**src/rtl/alu.sv**
```systemverilog
// 32-bit ALU with a single registered result stage.
// Inputs sampled on the rising edge of clk; output1/cout hold the result until the next edge.
module alu (
    input  logic        clk,
    input  logic        rst_n,
    input  logic [31:0] A,
    input  logic [31:0] B,
    input  logic        cin,
    input  logic [2:0]  opsel,
    input  logic        mode,
    output logic [31:0] output1,
    output logic        cout
);

    // Operation codes, shared by the two groups and told apart by mode.
    localparam logic [2:0] OP_ADD    = 3'b000;
    localparam logic [2:0] OP_SBB    = 3'b001;
    localparam logic [2:0] OP_MOV    = 3'b010;
    localparam logic [2:0] OP_SUB    = 3'b011;
    localparam logic [2:0] OP_INC    = 3'b100;
    localparam logic [2:0] OP_DEC    = 3'b101;
    localparam logic [2:0] OP_ADDINC = 3'b110;

    localparam logic [2:0] OP_AND    = 3'b000;
    localparam logic [2:0] OP_OR     = 3'b001;
    localparam logic [2:0] OP_XOR    = 3'b010;
    localparam logic [2:0] OP_NOT    = 3'b011;
    localparam logic [2:0] OP_SHL    = 3'b101;

    typedef struct packed {
        logic        c;
        logic [31:0] r;
    } res_t;

    logic [32:0] a33, b33, ci33;
    res_t        nxt;

    assign a33  = {1'b0, A};
    assign b33  = {1'b0, B};
    assign ci33 = {32'd0, cin};

    // Next result: 33-bit unsigned arithmetic so bit 32 is carry (add) or borrow (subtract).
    always_comb begin
        nxt = '0;
        if (!mode) begin
            unique case (opsel)
                OP_ADD:    nxt = a33 + b33 + ci33;
                OP_SBB:    nxt = a33 - b33 - ci33;
                OP_MOV:    nxt = {1'b0, A};
                OP_SUB:    nxt = a33 - b33;
                OP_INC:    nxt = a33 + 33'd1;
                OP_DEC:    nxt = a33 - 33'd1;
                OP_ADDINC: nxt = a33 + b33 + 33'd1;
                default:   nxt = '0;
            endcase
        end else begin
            unique case (opsel)
                OP_AND:  nxt = {1'b0, A & B};
                OP_OR:   nxt = {1'b0, A | B};
                OP_XOR:  nxt = {1'b0, A ^ B};
                OP_NOT:  nxt = {1'b0, ~A};
                OP_SHL:  nxt = {A, 1'b0};      // A[31] lands in the flag bit
                default: nxt = '0;
            endcase
        end
    end

    // Output register; async reset clears any in-flight result.
    always_ff @(posedge clk or negedge rst_n) begin
        if (!rst_n) begin
            output1 <= '0;
            cout    <= 1'b0;
        end else begin
            output1 <= nxt.r;
            cout    <= nxt.c;
        end
    end

endmodule

```
**config.mk**
```make
export PLATFORM = asap7
export DESIGN_NAME = alu
export DESIGN_NICKNAME = d
export VERILOG_FILES = /design/src/rtl/alu.sv
export SDC_FILE = /design/constraint.sdc
export NUM_CORES = 1
export LEC_CHECK = 0
export ABC_CLOCK_PERIOD_IN_PS = 1450
export BUFFER_PORTS_ARGS = -buffer_cell BUFx2_ASAP7_75t_R
export CELL_PAD_IN_SITES_DETAIL_PLACEMENT = 2
export CELL_PAD_IN_SITES_GLOBAL_PLACEMENT = 2
export CORE_UTILIZATION = 43
export CORNER = TC
export DETAILED_ROUTE_END_ITERATION = 10
export GPL_TIMING_DRIVEN = 0
export PLACE_DENSITY = 0.9
export REMOVE_ABC_BUFFERS = 1
export SYNTH_ARGS = -nofsm -noshare
export SYNTH_HDL_FRONTEND = slang
export SYNTH_SLANG_ARGS = --single-unit
```
**constraint.sdc**
```tcl
# times in ps, capacitances in fF
create_clock -name clk -period 1450 [get_ports clk]
set_clock_uncertainty 20 [all_clocks]
set_input_delay 217.5 -clock clk [delete_from_list [all_inputs] [get_ports clk]]
set_output_delay 217.5 -clock clk [all_outputs]
set_load 0.5 [all_outputs]
```
; Yosys cells after proc, flatten, opt, wreduce, memory -nomap -nowiden
; Index checks and enable logic that the tools add are counted.
[word_totals]
ff_bits = 33
in_bits = 71
output_inout_bits = 33
elab_cells = 23
[classes]
bitwise = 4
muxes = 3
add_sub_neg = 7
reduce_logical = 1
eq_ne = 6
[ops]
columns = op, count
row1 = 33-bit case mux with 7 select lines, 1
row2 = 33-bit case mux with 5 select lines, 1
row3 = "32-bit by 1-bit adder with 33-bit output, second input constant", 1
row4 = 32-bit by 32-bit adder with 33-bit output, 1
row5 = 33-bit by 1-bit adder with 33-bit output, 1
row6 = "33-bit by 1-bit adder with 33-bit output, second input constant", 1
row7 = 33-bit two-way mux, 1
row8 = "32-bit by 1-bit subtractor with 33-bit output, second input constant", 1
row9 = 32-bit by 32-bit subtractor with 33-bit output, 1
row10 = 33-bit by 1-bit subtractor with 33-bit output, 1
row11 = 32-bit AND, 1
row12 = 32-bit NOT, 1
row13 = 32-bit OR, 1
row14 = 32-bit XOR, 1
row15 = "3-bit equality test, second input constant", 3
row16 = "3-bit by 2-bit equality test with 1-bit output, second input constant", 2
row17 = "3-bit by 1-bit equality test with 1-bit output, second input constant", 1
row18 = 3-bit logical NOT, 1

; Longest topological paths before layout
[depth]
ltp_word = 4
ltp_mapped = 16
depth_no_buf = 15

; Worst setup path after synthesis
; OpenSTA, ideal clock, no wires.
[synth_timing]
path_kind = input port to flip-flop
startpoint = in A[0]
endpoint = reg output1[31]
path_stages = 16
n_path_buf = 1
arrival_time_ps = 752.4
path_slack_ps = 669.2
setup_time_ps = 8.4
required_time_ps = 1421.6
cell_sequence = BUFx2 > INVx1 > NAND2x1 > FAx1 > NAND2x1 > AO221x1 > AND5x1 > NOR2x1 > XNOR2x2 > AND5x1 > AND5x1 > AND4x1 > AND5x1 > XNOR2x2 > AO221x1 > OA33x2
[synth_lines]
columns = item, line_no
row1 = from (decl), 6  ; input logic [31:0] A,
row2 = to (signal assigned), 74  ; output1 <= nxt.r;
row3 = to (decl), 11  ; output logic [31:0] output1,

==> key figures <==
Outcome
  – Status: completed

Timing
  – Final worst path period share: 0.6809
  – Fmax: 1.013 GHz
  – Final Max Tran Viols: 0
  – Worst-Margin Slew: 311.9 ps
  – Fin. Hold Viols: 0
  – Tmin final: 987.4 ps
  – Slew HR: 0.02528
  – RSZ-0062 raised after global routing: no
  – Final setup TNS: 0 ps
  – Count of final setup violators: 0

Detailed routing
  – M4 routed WL: 810 um
  – WL M3: approximately 3500 um
  – Drt first-iter violations: 521
  – Routed length per instance: 3.675 um
  – Via/cell ratio: roughly 9.7
  – WL final: 7056 um
  – ANT nets after route: 0
  – Total number of vias: 18543
  – Wl on M2: 2537 um
  – DRC violations left: 0
  – DRT Pass-1 Iters: 4

Clock network
  – Cts bufs inserted: 5
  – TritonCTS clock tree: done
  – Resized cells post-CTS: 0
  – Clk buf depth: 2
  – Clock sinks: 33
  – Clock-pin slew on the worst setup and hold paths: around 26 ps
  – Hold buffers post-CTS: 0
  – Post-CTS Setup Inserts: 0
  – CTS H-tree lvls: 2
  – CTS Root Cell: BUFx4

Worst setup path
  – Worst EP required: 1476 ps
  – CP max FO: between 40 and 50
  – CP Launch Type: primary input
  – CP Capture Type: flip-flop
  – Crit Path Class: primary input to flip-flop
  – Critical path arrival: 1013 ps

Worst hold path
  – Worst hold path type: primary input to async pin

Synthesis
  – Most used DFF post-synth: DFFASRHQNx1
  – Largest family of logic cells by synthesized area: compound AO/OA/AOI/OAI gates
  – Complex-gate fraction of the synthesized area: 0.3428
  – Number of synthesized register bits: 33
  – Seq/Total Area, Yosys: 0.06490
  – Synth Cell Area: 192.8 um^2
  – Synth cell types: between 40 and 50
  – Mapped Cells: 1744
  – Synthesis Warnings: 1
  – Post-synthesis simple-gate area fraction: 0.3167
  – Avg Cell Area, Syn: 0.1105 um^2
  – FFs w/ async S/R, synth: 1.000
  – Xor and xnor area share after synthesis: 0.1657
  – Adder-Cell Fraction of Synth Area: 0.02935

Power and ir drop
  – Maximum VDD drop: 0.4115 mV
  – PD cells: 1202 nW/um^2
  – Leakage power: 147.6 nW

Floorplan
  – Ports: approximately 100
  – DIE WIDTH: 23.17 um
  – Num rows: 78
  – Die area: 536.9 um^2
  – Core Region: 444.7 um^2
  – Starting Density: 0.4335
  – Die Y-Extent: 23.17 um

Cells and area
  – Antenna diodes: 0
  – Post-Route Utilization: 0.4480
  – Synth-to-Final Area Change: 3.344%
  – Post-layout nets: 1836
  – Share of cells above drive strength 1: 0.4167

GRT
  – Vias in the first global route: 16792
  – GRT Total Usage: 0.1537
  – Largest net degree at the start of global routing: 56
  – First-pass GRT wire length: approximately 10000 um
  – Congestion Overflow GR: 0

Place
  – DP Wirelength: 5347 um
  – Port Buf Inserts: 103
  – Routability Congestion: 0.6222

Job
  – Max cap viols: 0
## where the power goes
part | switching (W) | internal, W | total (W) | leakage (nW)
clock network | 0.0000131 | 0.00000970 | 0.0000228 | 1.06
registers | 0.00000101 | 0.0000263 | 0.0000273 | 5.82
logic | 0.000102 | 0.0000875 | 0.000189 | 141
total | 0.000116 | 0.000123 | 0.000239 | 148
## worst max path at each step
stage | startpoint | to | slack [ps]
after floorplan | opsel[1] | output1[31]$_DFF_PN0_ | 595
after global placement | opsel[1] | output1[31]$_DFF_PN0_ | 262
after detailed placement | opsel[1] | output1[31]$_DFF_PN0_ | 330
after CTS | opsel[1] | output1[31]$_DFF_PN0_ | 399
after global routing | opsel[1] | output1[31]$_DFF_PN0_ | 463
final | opsel[1] | output1[31]$_DFF_PN0_ | 463
## kinds of logic after synthesis
logic type,count (synthesis)
compound gates,552
xor+xnor,199
fa+ha+maj,42
buf+inv,263
flops,33
other cells,1
simple gates,654
## cell usage after synthesis, types with 6 or more instances
cell type | n | area share
AND2x2 | 160 | 0.073
AO21x1 | 160 | 0.073
XNOR2x2 | 137 | 0.11
BUFx2 | 130 | 0.049
INVx1 | 130 | 0.029
AND3x1 | 91 | 0.041
OR3x1 | 88 | 0.040
AO221x1 | 80 | 0.061
OA21x2 | 70 | 0.037
NAND2x1 | 65 | 0.029
AND4x1 | 61 | 0.032
XOR2x2 | 60 | 0.050
OA211x2 | 59 | 0.036
NOR2x1 | 56 | 0.025
OR2x2 | 49 | 0.022
MAJx2 | 40 | 0.027
AOI21x1 | 35 | 0.021
AO32x1 | 34 | 0.021
DFFASRHQNx1 | 33 | 0.065
AND5x1 | 27 | 0.016
AO22x1 | 23 | 0.016
OR4x1 | 23 | 0.012
OAI21x1 | 21 | 0.013
OA31x2 | 15 | 0.017
OR5x1 | 15 | 0.0091
AOI211x1 | 13 | 0.012
NOR3x1 | 10 | 0.0083
NAND3x1 | 9 | 0.0075
AOI22x1 | 8 | 0.0061
OAI22x1 | 7 | 0.0053
OA22x2 | 6 | 0.0045
## state kept, by name, indices dropped and copies added (netlist names)
name and flops:
cout 1, output1 32
## worst max-delay path: stages
cell,delay (ps)
BUFx2,77
INVx1,82
BUFx6f,45
OR3x1,71
BUFx10,50
OR3x1,31
OA21x2,26
AO221x1,35
OR3x1,48
OR3x1,47
OR5x1,64
OR5x1,69
OR5x1,57
OAI21x1,12
OA33x2,29
## cell usage in the layout (no fill, tap or decap), drive strengths merged, types with 34 or more instances in the layout
cell type	Yosys	final
AND2	160	160
AND3	91	91
AND4	61	61
AO21	160	160
AO221	80	80
AO32	34	34
AOI21	35	35
BUF	133	119
INV	130	132
MAJ	40	40
NAND2	65	65
NOR2	56	56
OA21	70	70
OA211	59	59
OR2	49	49
OR3	88	88
XNOR2	139	139
XOR2	60	60
## layer usage
layer	track usage	up-vias	part of all wire
M1	-	6446	-
M2	0.3486	10521	0.36
M3	0.3248	1414	0.50
M4	0.03847	154	0.11
M5	0.03001	6	0.028
M6	0	2	0
M7	0	-	0.00014
## final cells by class
| type | instances | area, um^2 |
|---|---|---|
| repair buffers | 113 | 9.433 |
| multi-input cells | 1447 | 164.7 |
| flip-flops and latches | 33 | 12.51 |
| tie cells | 33 | 1.443 |
| clock inverters | 2 | 0.1458 |
| fillers | 3059 | 245.5 |
| well taps | 156 | 4.549 |
| clock buffers | 6 | 0.7144 |
| inverters | 130 | 5.686 |
## through the flow
| stage | hold slack [ps] | total power [W] | std cells | worst slack [ps] | instance area, um^2 |
|---|---|---|---|---|---|
| detailed placement | 234.6 | 0.0002137 | 1910 | 330.5 | 198.0 |
| CTS | 162.1 | 0.0002367 | 1918 | 398.7 | 198.9 |
| finish | 158.9 | 0.0002395 | 1920 | 462.6 | 199.2 |
| floorplan | 176.3 | 0.0001709 | 1643 | 594.7 | 184.4 |
| global placement | 234.5 | 0.0002100 | 1902 | 261.6 | 196.4 |
| global route | 162.1 | 0.0002467 | 1920 | 462.5 | 199.2 |
(Power assumes the default switching activity.)
